**src/rtl/rom_reader_pkg.sv**
```systemverilog
// rtl/rom_reader_pkg.sv - shared types and helpers for the ROM bank reader
package rom_reader_pkg;

    typedef enum logic {
        IDLE  = 1'b0,
        BURST = 1'b1
    } state_t;

    // Fixed-width bank field so the tag type is usable for any bank count up to 256.
    localparam int TAG_BANK_W = 8;

    typedef struct packed {
        logic                  valid;
        logic [TAG_BANK_W-1:0] bank;
        logic                  last;
    } rsp_tag_t;

    function automatic int bank_bits(input int num_banks);
        int b;
        b = 0;
        for (int i = 0; i < 31; i++) begin
            if ((1 << i) < num_banks) begin
                b = i + 1;
            end
        end
        return b;
    endfunction

endpackage

```
**src/rtl/rom_rsp_pipe.sv**
```systemverilog
// rtl/rom_rsp_pipe.sv - response tag shift register matching the ROM read latency
module rom_rsp_pipe
    import rom_reader_pkg::*;
#(
    parameter int LATENCY = 1
) (
    input  logic     clk,
    input  logic     reset,
    input  rsp_tag_t in_tag,
    output rsp_tag_t out_tag,
    output logic     any_valid
);

    rsp_tag_t stage_q [LATENCY];

    always_ff @(posedge clk) begin
        if (reset) begin
            for (int i = 0; i < LATENCY; i++) begin
                stage_q[i] <= '0;
            end
        end else begin
            stage_q[0] <= in_tag;
            for (int i = 1; i < LATENCY; i++) begin
                stage_q[i] <= stage_q[i-1];
            end
        end
    end

    always_comb begin
        any_valid = 1'b0;
        for (int i = 0; i < LATENCY; i++) begin
            any_valid = any_valid | stage_q[i].valid;
        end
    end

    assign out_tag = stage_q[LATENCY-1];

endmodule

```
**src/rtl/rom_bank_reader.sv**
```systemverilog
// rtl/rom_bank_reader.sv - multi-bank ROM read front-end with bursts and registered response
module rom_bank_reader
    import rom_reader_pkg::*;
#(
    parameter int DATA_WIDTH  = 8,
    parameter int ADDR_WIDTH  = 10,
    parameter int NUM_BANKS   = 2,
    parameter int BANK_BITS   = bank_bits(NUM_BANKS),
    parameter int LEN_WIDTH   = 4,
    parameter int ROM_LATENCY = 1
) (
    input  logic                            clk,
    input  logic                            reset,
    input  logic                            req_valid,
    output logic                            req_ready,
    input  logic [BANK_BITS+ADDR_WIDTH-1:0] req_addr,
    input  logic [LEN_WIDTH-1:0]            req_len,
    input  logic                            req_wrap,
    output logic                            rsp_valid,
    output logic [DATA_WIDTH-1:0]           rsp_data,
    output logic                            rsp_last,
    output logic                            busy,
    output logic [NUM_BANKS-1:0]            rom_cs,
    output logic [ADDR_WIDTH-1:0]           rom_addr,
    input  logic [NUM_BANKS*DATA_WIDTH-1:0] rom_dout
);

    localparam int FULL_W = BANK_BITS + ADDR_WIDTH;

    state_t                state_q, state_d;
    logic [LEN_WIDTH-1:0]  remaining_q, remaining_d;
    logic [FULL_W-1:0]     cur_addr_q, cur_addr_d;
    logic                  wrap_q, wrap_d;
    logic                  issue;
    logic                  issue_last;
    logic [FULL_W-1:0]     issue_addr;
    logic [BANK_BITS-1:0]  issue_bank;
    rsp_tag_t              in_tag, out_tag;
    logic                  any_valid;
    logic [DATA_WIDTH-1:0] sel_data;

    // Wrap mode keeps the bank bits and rolls only the in-macro address.
    function automatic logic [FULL_W-1:0] next_addr(input logic [FULL_W-1:0] a, input logic w);
        if (w) begin
            return {a[FULL_W-1 -: BANK_BITS], a[ADDR_WIDTH-1:0] + ADDR_WIDTH'(1)};
        end
        return a + FULL_W'(1);
    endfunction

    always_comb begin
        state_d     = state_q;
        remaining_d = remaining_q;
        cur_addr_d  = cur_addr_q;
        wrap_d      = wrap_q;
        issue       = 1'b0;
        issue_last  = 1'b0;
        issue_addr  = cur_addr_q;
        case (state_q)
            IDLE: begin
                if (req_valid) begin
                    issue       = 1'b1;
                    issue_addr  = req_addr;
                    issue_last  = (req_len == '0);
                    remaining_d = req_len;
                    cur_addr_d  = next_addr(req_addr, req_wrap);
                    wrap_d      = req_wrap;
                    if (req_len != '0) begin
                        state_d = BURST;
                    end
                end
            end
            BURST: begin
                issue       = 1'b1;
                issue_addr  = cur_addr_q;
                issue_last  = (remaining_q == LEN_WIDTH'(1));
                remaining_d = remaining_q - LEN_WIDTH'(1);
                cur_addr_d  = next_addr(cur_addr_q, wrap_q);
                if (issue_last) begin
                    state_d = IDLE;
                end
            end
            default: state_d = IDLE;
        endcase
    end

    assign issue_bank = issue_addr[FULL_W-1 -: BANK_BITS];
    assign req_ready  = !reset && (state_q == IDLE);

    always_ff @(posedge clk) begin
        if (reset) begin
            state_q     <= IDLE;
            remaining_q <= '0;
            cur_addr_q  <= '0;
            wrap_q      <= 1'b0;
            rom_cs      <= '0;
            rom_addr    <= '0;
        end else begin
            state_q     <= state_d;
            remaining_q <= remaining_d;
            cur_addr_q  <= cur_addr_d;
            wrap_q      <= wrap_d;
            rom_cs      <= issue ? (NUM_BANKS'(1) << issue_bank) : '0;
            if (issue) begin
                rom_addr <= issue_addr[ADDR_WIDTH-1:0];
            end
        end
    end

    always_comb begin
        in_tag       = '0;
        in_tag.valid = issue;
        in_tag.bank  = TAG_BANK_W'(issue_bank);
        in_tag.last  = issue_last;
    end

    rom_rsp_pipe #(
        .LATENCY (ROM_LATENCY)
    ) u_rsp_pipe (
        .clk       (clk),
        .reset     (reset),
        .in_tag    (in_tag),
        .out_tag   (out_tag),
        .any_valid (any_valid)
    );

    always_comb begin
        sel_data = '0;
        for (int b = 0; b < NUM_BANKS; b++) begin
            if (out_tag.bank == TAG_BANK_W'(b)) begin
                sel_data = rom_dout[b*DATA_WIDTH +: DATA_WIDTH];
            end
        end
    end

    always_ff @(posedge clk) begin
        if (reset) begin
            rsp_valid <= 1'b0;
            rsp_last  <= 1'b0;
            rsp_data  <= '0;
        end else begin
            rsp_valid <= out_tag.valid;
            rsp_last  <= out_tag.valid & out_tag.last;
            if (out_tag.valid) begin
                rsp_data <= sel_data;
            end
        end
    end

    assign busy = (state_q == BURST) || any_valid;

endmodule

```
**config.mk**
```make
export PLATFORM = asap7
export DESIGN_NAME = rom_bank_reader
export DESIGN_NICKNAME = d
export VERILOG_FILES = /design/src/rtl/rom_reader_pkg.sv /design/src/rtl/rom_rsp_pipe.sv /design/src/rtl/rom_bank_reader.sv
export SDC_FILE = /design/constraint.sdc
export NUM_CORES = 1
export LEC_CHECK = 0
export ABC_AREA = 1
export ABC_CLOCK_PERIOD_IN_PS = 210
export BUFFER_PORTS_ARGS = -buffer_cell BUFx2_ASAP7_75t_R
export CAP_MARGIN = 20
export CORE_MARGIN = 1
export CORE_UTILIZATION = 58
export CORNER = BC
export CTS_BUF_LIST = BUFx4_ASAP7_75t_R
export CTS_CLUSTER_SIZE = 14
export DETAILED_ROUTE_END_ITERATION = 7
export PLACE_DENSITY = 0.85
export SLEW_MARGIN = 40
export SYNTH_ARGS = -nofsm -noshare
export SYNTH_HDL_FRONTEND = slang
export SYNTH_HIERARCHICAL = 1
export SYNTH_MINIMUM_KEEP_SIZE = 0
export SYNTH_SLANG_ARGS = --single-unit
```
**constraint.sdc**
```tcl
# times in ps, capacitances in fF
create_clock -name clk -period 210 [get_ports clk]
set_clock_uncertainty 5 [all_clocks]
set_input_delay 42 -clock clk [delete_from_list [all_inputs] [get_ports clk]]
set_output_delay 42 -clock clk [all_outputs]
set_load 2 [all_outputs]
```
# Word-level counts from Yosys, hierarchy flattened
# Memory sizes are Yosys's and may differ from the RTL's.
# Index checks and enable logic that the tools add are counted.
# word_totals
regBits	39
ram_bits	3
word_cells	64
memories	1
# op_classes
n_addsub	5
n_eq_ne	4
shift	1
mux	30
n_bitwise	3
n_reduce_logical	10
# mem_list
name	depth	width	rd	rd_ports_with_merged_regs	write_ports	line	source
u_rsp_pipe.stage_q	1	3	1	0	1	rom_rsp_pipe.sv:14	rsp_tag_t stage_q [LATENCY];
# op_table
operator	count
$mux 11	5
$pmux 11 s2	2
$add 11x1->11 const B	2
$add 10x1->10 const B	2
$mux 8	2
$mux 1	14
$mux 10	1
$eq 8x1->1 const B	1
$logic_not 8->1	1
$pmux 4 s2	1
$pmux 1 s2	3
$eq 4x1->1 const B	1
$logic_not 4->1	1
$mux 4	1
$reduce_and 2->1	2
$reduce_bool 4->1	1
$sub 4x1->4 const B	1
$mux 3	1
$ne 3x3->1 const B	1
$reduce_or 3->1	1
$ne 2x2->1 const B	1
$not 1->1	2
$reduce_or 2->1	1
$shl 1x1->2 const A	1
other kinds (4)	4

# Longest topological paths before layout
# Gate-level depths: netlist of run 1.
# logic_depth
word_depth	6
ltp_mapped	8

# Modules after synthesis
# Netlist of run 1, hierarchy kept.
# by_module_without_submodules
module	instances	cells_each	area_each_um2
rom_bank_reader	1	309	37.179
rom_rsp_pipe	1	42	5.584

# Least setup slack after synthesis of run 1
# OpenSTA, ideal clock, no wires.
# synth_path
path_kind	reg-to-reg
from	register cur_addr_q[0]
to	register cur_addr_q[8]
arrival_ps	137.4
t_required_ps	189.6
path_slack_ps	52.3
stages_incl_launch_ff	8
n_path_buf	0
period_less_slack_ps	157.7
cell_sequence	DFFHQNx1 NOR2x2 NAND2x2 NOR2x2 NAND2x1 AND2x2 AOI21x1 AOI21x1
# synth_between
elab_chain_len	4
elab_cells_between_ends	5
# synth_rtl
element	line	source
start, declared	rom_bank_reader.sv:32	logic [FULL_W-1:0] cur_addr_q, cur_addr_d;
start signal, assigned	rom_bank_reader.sv:100	cur_addr_q <= cur_addr_d;
$add 10x1->10	rom_bank_reader.sv:45	return {a[FULL_W-1 -: BANK_BITS], a[ADDR_WIDTH-1:0] + ADDR_WIDTH'(1)};
$mux 10	rom_bank_reader.sv:44	if (w) begin
$mux 11 *	rom_bank_reader.sv:47	return a + FULL_W'(1);
$pmux 11 s2 *	rom_bank_reader.sv:58	case (state_q)
# Every way passes the cells marked *; elsewhere a longest branch is shown, timed or not. The select of a mux whose other input is x is not followed.
# A chain may end at the register's enable or synchronous reset.

# Final worst setup path of run 1
# layout_path
from	register state_q
to	output busy
# layout_between
elab_chain_len	1
# layout_rtl
element	line	source
start, declared	rom_bank_reader.sv:30	state_t state_q, state_d;
start signal, assigned	rom_bank_reader.sv:98	state_q <= state_d;
$logic_or 1x1->1	rom_bank_reader.sv:149	assign busy = (state_q == BURST) || any_valid;
end, declared	rom_bank_reader.sv:22	output logic busy,
# No other way between the ends.

==> run metrics, run 1 <==
status=finished, final reports clean; Syn. warnings=33; post-synthesis cell count=351; detailed-routed wire length on M4=79 um; Tmin final=197.8 ps; Post-Route WL=763 um; vias=3031; final hold vios=0; critical path fanouts, max=8; RSZ-0062 raised after global routing=false; Sink Count=49; cell row count=31; worst skew pair latency=44 ps; Die H=10.59 um; global placer's final weighted congestion=0.5306; first-pass GRT wire length=1265 um; grt ovf=0; CTS Root Cell=BUFx4; Yosys reg bits=49; Num CTS Buffers=5; CP Launch Type=flop; GRT M2 Usage=19.15%; GR peak layer=M2; CP Class=flop to output pin; ys async rst share=0%; DRT iter0 DRCs=48; top-level I/O count=59; die area=112.1 um2; Crit path max-delay family=flip-flops; share of cells above drive strength 1=35.02%; M3 Resource Use GR=17.72%; area grow syn2layout=13.20%; drt drc=0; XOR/XNOR Fraction of Synth Area=1.500%; Routed wire per std cell=1.603 um; post-DP HPWL=626.9 um; Max-slew headroom=78.23%; Max-Cap Viols=0; maximum vdd drop=4298 uV; Initial Util=59.88%; Hold WC Path Type=input port to flop; CP max stage delay=52 ps; number of hold buffers added after cts=0; Slew Limit Fails=0; Leak Pwr=27.91 nW; pwr dens=17530 mW/mm2; CTS H-tree lvls=2; top_reg_cell synth=DFFHQNx1; count of cell types in the netlist=32; Crit path required time=163 ps; post-route ant nets=0; Synth area leaders=DFFHQNx1, AOI21x1, INVx1; vias per inst=6.368; total power=0.8484 mW; final net count=448; largest net degree at the start of global routing=21; Pre-antenna DRT Iters=3; M3 WL=366 um; die width=10.59 um; largest family of logic cells by synthesized area=compound AO/OA/AOI/OAI gates; Worst Tran Pin Value=69.67 ps; vias in the first global route=2901; synthesized area=42.76 um2; setup TNS=0 ps; wl on M2=285 um; Tcrit/Tclk final=94.20%; Final setup viols=0; Simple-Gate Fraction of Synth Area=24.51%; CORE AREA=71.41 um2; Arr. time, crit path=151 ps; Synth area leader=DFFHQNx1; most common cell after layout, fill and taps aside=INVx1; clk slew on worst S/H paths=21 ps; Peak Freq=5055 MHz; CTS tree=built; commonest cells after routing, fill and taps aside=INVx1, BUFx2, DFFHQNx1, AOI21x1, AO21x1; Syn Area/Cell=0.1218 um2; Port Buffers=58; adder-cell area share of the yosys netlist=0%; diode count=0; post_cts resized=0; routing usage on M4=2.830%; Bufs and invs on worst path=2; gr usage total=8.676%; compound-gate portion of the synthesized area=27.45%; register area share after synthesis=33.41%; share of the synthesized area in the top cell type=33.41%; Cell Chain, Critical Path=INVx3 > OR2x2 > BUFx2; Max clock buf depth=2; # Post-CTS Setup Buffers=0; critical path capture point type=output pin; slowest cell on the critical path=DFFHQNx1
==> cell families (layout without fill, tap and decap cells) <==
family	after synthesis	count (layout)
simple gates	100	100
buf+inv	92	149
other cells	1	7
xor+xnor	4	4
flops	49	49
compound gates	105	105
==> Yosys cell counts (2+ instances only) <==
library cell,n
OR4x1,4
BUFx2,7
NAND2x2,5
XOR2x2,3
AOI22x1,9
AOI21x1,28
NOR2x2,14
AND3x1,12
OAI21x1,5
INVx3,2
NAND3x1,5
BUFx12f,2
AO21x1,25
AND2x2,16
INVx1,71
AO22x1,11
BUFx6f,8
OA21x2,22
INVx2,2
OA211x2,2
AND2x4,2
NAND2x1,17
NOR2x1,21
OR2x2,2
DFFHQNx1,49
==> final timing paths <==
path	from	end	slack [ps]	cells after the start
worst max-delay path	state_q	busy	12	3
worst min-delay path	rom_dout[9]	rsp_data[1]	4	3
worst max register to register	cur_addr_q[0]	cur_addr_q[8]	41	7
worst min register to register	u_rsp_pipe/stage_q[0][0]	rsp_last	36	2
==> flip-flops by register name, indices dropped and copies added (netlist names) <==
| signal | count |
|---|---|
| rsp_valid | 1 |
| rsp_last | 1 |
| wrap_q | 1 |
| u_rsp_pipe/stage_q | 10 |
| state_q | 1 |
| cur_addr_q | 11 |
| remaining_q | 4 |
| rsp_data | 8 |
| rom_addr | 10 |
| rom_cs | 2 |
==> area by class of cell <==
cell class / instances / area (um2)
clock inverters: 2 / 0.1750
clock buffers: 6 / 0.6124
well taps: 62 / 1.808
tie cells: 7 / 0.3062
inverters: 75 / 3.368
multi-input cells: 209 / 22.86
fillers: 390 / 23.01
flip-flops and latches: 49 / 14.29
repair buffers: 66 / 4.986
==> routing by layer <==
metal	up-vias	part of all wire, %
M1	1235	-
M5	0	4.1
M6	0	0
M4	38	10
M3	168	48
M2	1590	37
M7	-	0
==> worst register-to-register path, stage delays in order (launching register included) <==
cell	delay (ps)
DFFHQNx1	51
NOR2x2	22
NAND2x2	20
NOR2x2	16
NAND2x1	15
AND2x2	17
AOI21x1	8
AOI21x1	9
==> through the flow <==
step | std cells | hold slack [ps] | worst slack, ps | area [um2] | utilization, %
after detailed placement | 468 | 35.85 | 36.01 | 47.62 | 66.68
after global routing | 476 | 3.239 | 8.496 | 48.41 | 67.78
after CTS | 476 | 4.282 | 11.69 | 48.41 | 67.78
after global placement | 468 | 34.46 | 37.96 | 47.62 | 66.68
after floorplan | 357 | 34.17 | 52.26 | 43.03 | -
final | 476 | 4.165 | 12.18 | 48.41 | 67.78
==> power by group <==
part	internal [mW]	total, mW	switching, mW
Combinational	0.111	0.247	0.136
Sequential	0.388	0.408	0.0202
Clock	0.0749	0.194	0.119
Total	0.574	0.848	0.275
(Power assumes the default switching activity.)
==> run 2: changes to the inputs <==
Settings changed: CORE_UTILIZATION 58 to 40, PLACE_DENSITY 0.85 to 0.64.
==> run 2 against run 1 <==
Compared with the run above:
- clock-buffer cell count stayed put
- final cell count is 2.3% higher
- core utilization is 20 points lower
- total power hardly changed
- sequential power hardly changed
- register-to-register slack worse by 7 ps
- routed wire length is 4.8% higher
- worst setup slack worse by 4.9 ps
- clock power hardly changed
- non-clock buffer count is 1 lower
- global-route usage is 1.9 points lower
- critical path type unchanged
- highest routed layer unchanged
==> run metrics, run 2 (same netlist as run 1, synthesis figures left out) <==
status=finished, final reports clean; Tcrit/Tclk final=96.54% (+2.3 points); clk slew on worst S/H paths=22 ps (about the same); cell row count=37 (+19%); RSZ-0062 raised after global routing=false; final net count=447 (-0.22%); CP Launch Type=flop; Die H=12.34 um (+17%); Cell Chain, Critical Path=INVx4 > OR2x2 > BUFx2; Pre-antenna DRT Iters=4 (+1); CP Class=flop to output pin; Tmin final=202.7 ps (+4.907 ps); vias=2903 (-4.2%); Final WS setup=7.276 ps (-4.907 ps); fin area=48.70 um2 (+0.60%); Num CTS Buffers=5 (unchanged); fillcell total=550 (+41%); drt drc=0 (unchanged); Placement Setup Slack=31.02 ps (-4.986 ps); CTS H-tree lvls=2 (unchanged); die width=12.34 um (+17%); Hold WC Path Type=input port to flop; Leak Pwr=27.90 nW (about the same); Crit path required time=163 ps (about the same); Port Buffers=58 (unchanged); Arr. time, crit path=156 ps (+5 ps); largest reg by FF count=cur_addr_q; share of cells above drive strength 1=35.11% (+0.085 points); global placer's final weighted congestion=0.5348 (+0.79%); CTS tree=built; grt ovf=0 (unchanged); CTS Root Cell=BUFx4; Worst Tran Pin Value=81.07 ps (+11.40 ps); Peak Freq=4933 MHz (-2.4%); diode count=0 (unchanged); gr usage total=6.784% (-1.9 points); final hold vios=0 (unchanged); DRT iter0 DRCs=58 (+21%); vias per inst=5.961 (-6.4%); die area=152.3 um2 (+36%); Max-slew headroom=74.67% (-3.6 points); maximum vdd drop=6029 uV (+40%); Top Registers=cur_addr_q x11, rom_addr x10, u_rsp_pipe/stage_q x10; commonest cells after routing, fill and taps aside=INVx1, BUFx2, DFFHQNx1, AOI21x1, AO21x1; top-level I/O count=59 (unchanged); CORE AREA=102.5 um2 (+44%); area grow syn2layout=13.88%; Post-Route WL=800 um (+4.8%); Sink Count=49 (unchanged); Bufs and invs on worst path=2 (unchanged); Final setup viols=0 (unchanged); post-route ant nets=0 (unchanged); DP Area=47.88 um2 (+0.55%); Crit path max-delay family=flip-flops; slowest cell on the critical path=DFFHQNx2; setup TNS=0 ps (unchanged); max reg flops=11 (unchanged); critical path capture point type=output pin; Max-Cap Viols=0 (unchanged); most common cell after layout, fill and taps aside=INVx1; critical path fanouts, max=24 (+16); Initial Util=41.72% (-18 points); Routed wire per std cell=1.643 um (+2.5%); pwr dens=17410 mW/mm2 (-0.64%); largest net degree at the start of global routing=21 (unchanged); Slew Limit Fails=0 (unchanged); CP max stage delay=50 ps (-3 ps); first-pass GRT wire length=1326 um (+4.8%); Max clock buf depth=2 (unchanged); worst skew pair latency=44 ps (about the same); vias in the first global route=2810 (-3.1%); post-DP HPWL=643.5 um (+2.6%)
[run 2: cell count changes in the layout (fill, tap and decap cells not counted)]
cell / change
BUFx3: -1
DFFHQNx1: -1
DFFHQNx2: +1
INVx4: -1
INVx5: +1
[run 2: layout make-up]
class / instances / area (um2) / share of cell area (%)
Multi-Input combinational cell: 209 / 22.86 / 46.95
Inverter: 75 / 3.383 / 6.946
Sequential cell: 49 / 14.30 / 29.37
Tie cell: 7 / 0.3062 / 0.6287
Clock buffer: 6 / 0.6124 / 1.257
Tap cell: 74 / 2.158 / 4.431
Timing Repair Buffer: 65 / 4.899 / 10.06
Clock inverter: 2 / 0.1750 / 0.3593
[run 2: stage by stage]
stage	cells	util [%]	hold WS [ps]	total power [mW]
3_5_place_dp	479	46.71	34.88	0.6676
6_report	487	47.51	4.202	0.8480
3_3_place_gp	479	46.71	34.72	0.6664
5_1_grt	487	47.51	2.968	0.8767
4_1_cts	488	47.64	3.519	0.8566
2_1_floorplan	357	-	34.17	0.6270
[run 2: report_power, final]
| part | total, mW | switching, mW | internal, mW |
|---|---|---|---|
| combinational | 0.245 | 0.135 | 0.110 |
| sequential | 0.408 | 0.0196 | 0.388 |
| clock | 0.195 | 0.120 | 0.0754 |
[run 2: what timing repair did]
action | CTS | global route
resized for setup | 3 | 1
endpoints found under the setup margin | 1 | 1
setup buffers | 1 | 0
hold buffers | 0 | 0
[run 2: worst paths after layout]
check / start / to / slack (ps) / cells after the start
setup / recovery: state_q / busy / 7 / 3
hold / removal: rom_dout[11] / rsp_data[3] / 4 / 3
setup reg to reg: state_q / remaining_q[3] / 34 / 5
hold reg to reg: u_rsp_pipe/stage_q[0][0] / rsp_last / 35 / 2
[run 2: worst reg2reg max path: stages, from the launching register on]
cell and delay (ps):
DFFHQNx2 50, INVx4 24, NOR2x2 24, BUFx3 30, AO22x1 26, OA21x2 17
[run 2: metal layers]
| metal | wire length [um] | track usage, % |
|---|---|---|
| M2 | 331 | 15.53 |
| M3 | 375 | 13.39 |
| M4 | 68 | 2.354 |
| M5 | 24 | 1.804 |
| M6 | 0 | 0 |
| M7 | 0 | 0 |
==> run 3: changes to the inputs <==
==> constraint.sdc (replaced) <==
# times in ps, capacitances in fF
create_clock -name clk -period 210 [get_ports clk]
set_clock_uncertainty 5 [all_clocks]
set_input_delay 21 -clock clk [delete_from_list [all_inputs] [get_ports clk]]
set_output_delay 21 -clock clk [all_outputs]
set_load 2 [all_outputs]
==> run 3 against run 2 <==
Compared with the run above:
- hold slack got worse by 2.6 ps
- die area stayed put
- critical endpoint is now cur_addr_q[2]
- clock-buffer cell count is 1 lower
- routed wire length is 6.9% higher
- critical path depth is 2 higher
- via count rose by 6.8%
- critical path type is now flop to flop
==> run metrics, run 3 (same netlist as run 1, synthesis figures left out) <==
status=finished, final reports clean; commonest cells after routing, fill and taps aside=BUFx2, INVx1, DFFHQNx1, AOI21x1, AO21x1; vias per inst=5.884 (-1.3%); CTS H-tree lvls=2 (unchanged); Peak Freq=4952 MHz (+0.38%); Slew Limit Fails=0 (unchanged); critical path capture point type=flop; CORE AREA=102.5 um2 (unchanged); CTS Root Cell=BUFx4; worst skew pair latency=45 ps (about the same); max reg flops=11 (unchanged); Cell Chain, Critical Path=INVx3 > NOR2x2 > NOR2x1 > AO21x1 > OA211x2; CP Class=flop to flop; sequential share of power=46.7% (-1.4 points); cell row count=37 (unchanged); Net Sw Frac=33.54% (+1.2 points); # Post-CTS Setup Buffers=0 (-1); post-route ant nets=0 (unchanged); Num CTS Buffers=5 (unchanged); Clock power frac=23.2% (+0.2 points); largest net degree at the start of global routing=22 (+4.8%); CTS tree=built; post-DP HPWL=628.7 um (-2.3%); DRT iter0 DRCs=42 (-28%); Leak Pwr=29.97 nW (+7.4%); final hold vios=0 (unchanged); die area=152.3 um2 (unchanged); Max-slew headroom=65.54% (-9.1 points); Internal=0.5804 mW (+1.2%); RSZ-0062 raised after global routing=false; slowest cell on the critical path=DFFHQNx1; Die H=12.34 um (unchanged); Sink Count=49 (unchanged); global placer's final weighted congestion=0.5212 (-2.5%); largest reg by FF count=cur_addr_q; CP Launch Type=flop; share of cells above drive strength 1=40.62% (+5.5 points); Tmin final=202.0 ps (-0.7730 ps); Routed wire per std cell=1.622 um (-1.2%); Logic pwr share=30.1% (+1.2 points); Pre-antenna DRT Iters=2 (-2); vias in the first global route=3039 (+8.1%); Initial Util=41.72% (unchanged); NetSw=0.2929 mW (+6.8%); Tcrit/Tclk final=96.17% (-0.37 points); Hold WC Path Type=input port to flop; gr usage total=7.116% (+0.33 points); Placement Setup Slack=28.69 ps (-2.335 ps); Arr. time, crit path=241 ps (+86 ps); Final setup viols=0 (unchanged); diode count=0 (unchanged); fillcell total=530 (-3.6%); Port Buffers=58 (unchanged); Top Registers=cur_addr_q x11, rom_addr x10, u_rsp_pipe/stage_q x10; clk slew on worst S/H paths=22 ps (about the same); Post-Route WL=855 um (+6.9%); setup TNS=0 ps (unchanged); Crit path required time=249 ps (+86 ps); first-pass GRT wire length=1410 um (+6.3%); Final WS setup=8.049 ps (+0.7730 ps); vias=3101 (+6.8%); die width=12.34 um (unchanged); drt drc=0 (unchanged); grt ovf=0 (unchanged); Max clock buf depth=2 (unchanged); maximum vdd drop=4654 uV (-23%); area grow syn2layout=21.07%; critical path fanouts, max=24 (unchanged); most common cell after layout, fill and taps aside=BUFx2; final net count=487 (+8.9%); post_cts resized=0 (-3); Max-Cap Viols=0 (unchanged); pwr dens=16870 mW/mm2 (-3.1%); top-level I/O count=59 (unchanged); Worst Tran Pin Value=110.3 ps (+29.19 ps); CP max stage delay=51 ps (about the same)
-- run 3: cell types whose count changed in the layout (fill, tap and decap cells not counted), sizes merged --
cell	before	now
BUF	71	110
CKINVDC	0	1
-- run 3: per-layer routing --
layer  vias up  GRT usage [%]  wire length [um]
M6           0              0                 0
M2        1618          16.00               354
M1        1313              -                 -
M7           -              0                 0
M3         139          14.68               407
M4          31          2.010                68
M5           0          1.859                24
-- run 3: path summary, 6_finish.rpt --
check             endpoint  slack (ps)  depth (start not counted)                startpoint
max          cur_addr_q[2]           8                          5                   state_q
min reg2reg       rsp_last          35                          2  u_rsp_pipe/stage_q[0][0]
min          cur_addr_q[0]           2                          3                     reset
max reg2reg  cur_addr_q[2]           8                          5                   state_q
-- run 3: cell type report --
type	count	area (um2)	share of cell area, %
multi-input combinational	209	22.86	44.16
sequential	49	14.29	27.60
timing repair buffer	105	7.757	14.98
inverter	75	3.368	6.505
tap	74	2.158	4.168
clock inverter	3	0.5249	1.014
clock buffer	5	0.5103	0.9856
tie	7	0.3062	0.5914
-- run 3: critical path, delay by kind of cell, from the launching register on --
family                 cells  cell delay (ps)
buffers and inverters      1               30
DFF                        1               51
and+or+nand+nor            2               66
AOI/OAI and AO/OA          2               45
-- run 3: what timing repair did --
item	CTS	global route
hold endpoints to repair	19	0
setup endpoints to repair	0	1
hold buffers	44	0
-- run 3: power groups by stage --
stage | clock network (mW) | registers [mW] | logic [mW]
floorplan | 0 | 0.419 | 0.208
global placement | 0 | 0.421 | 0.244
detailed placement | 0 | 0.421 | 0.245
CTS | 0.207 | 0.408 | 0.264
global route | 0.214 | 0.410 | 0.276
finish | 0.203 | 0.408 | 0.262
-- run 3: stage by stage --
stage | hold WS (ps) | cells | area [um2] | utilization, % | total power [mW]
2_1_floorplan | 18.13 | 357 | 43.03 | - | 0.6270
3_3_place_gp | 31.23 | 476 | 47.62 | 46.46 | 0.6647
3_5_place_dp | 31.59 | 476 | 47.62 | 46.46 | 0.6663
4_1_cts | 1.162 | 528 | 51.86 | 50.60 | 0.8788
5_1_grt | 1.886 | 527 | 51.77 | 50.51 | 0.8999
6_report | 1.605 | 527 | 51.77 | 50.51 | 0.8734
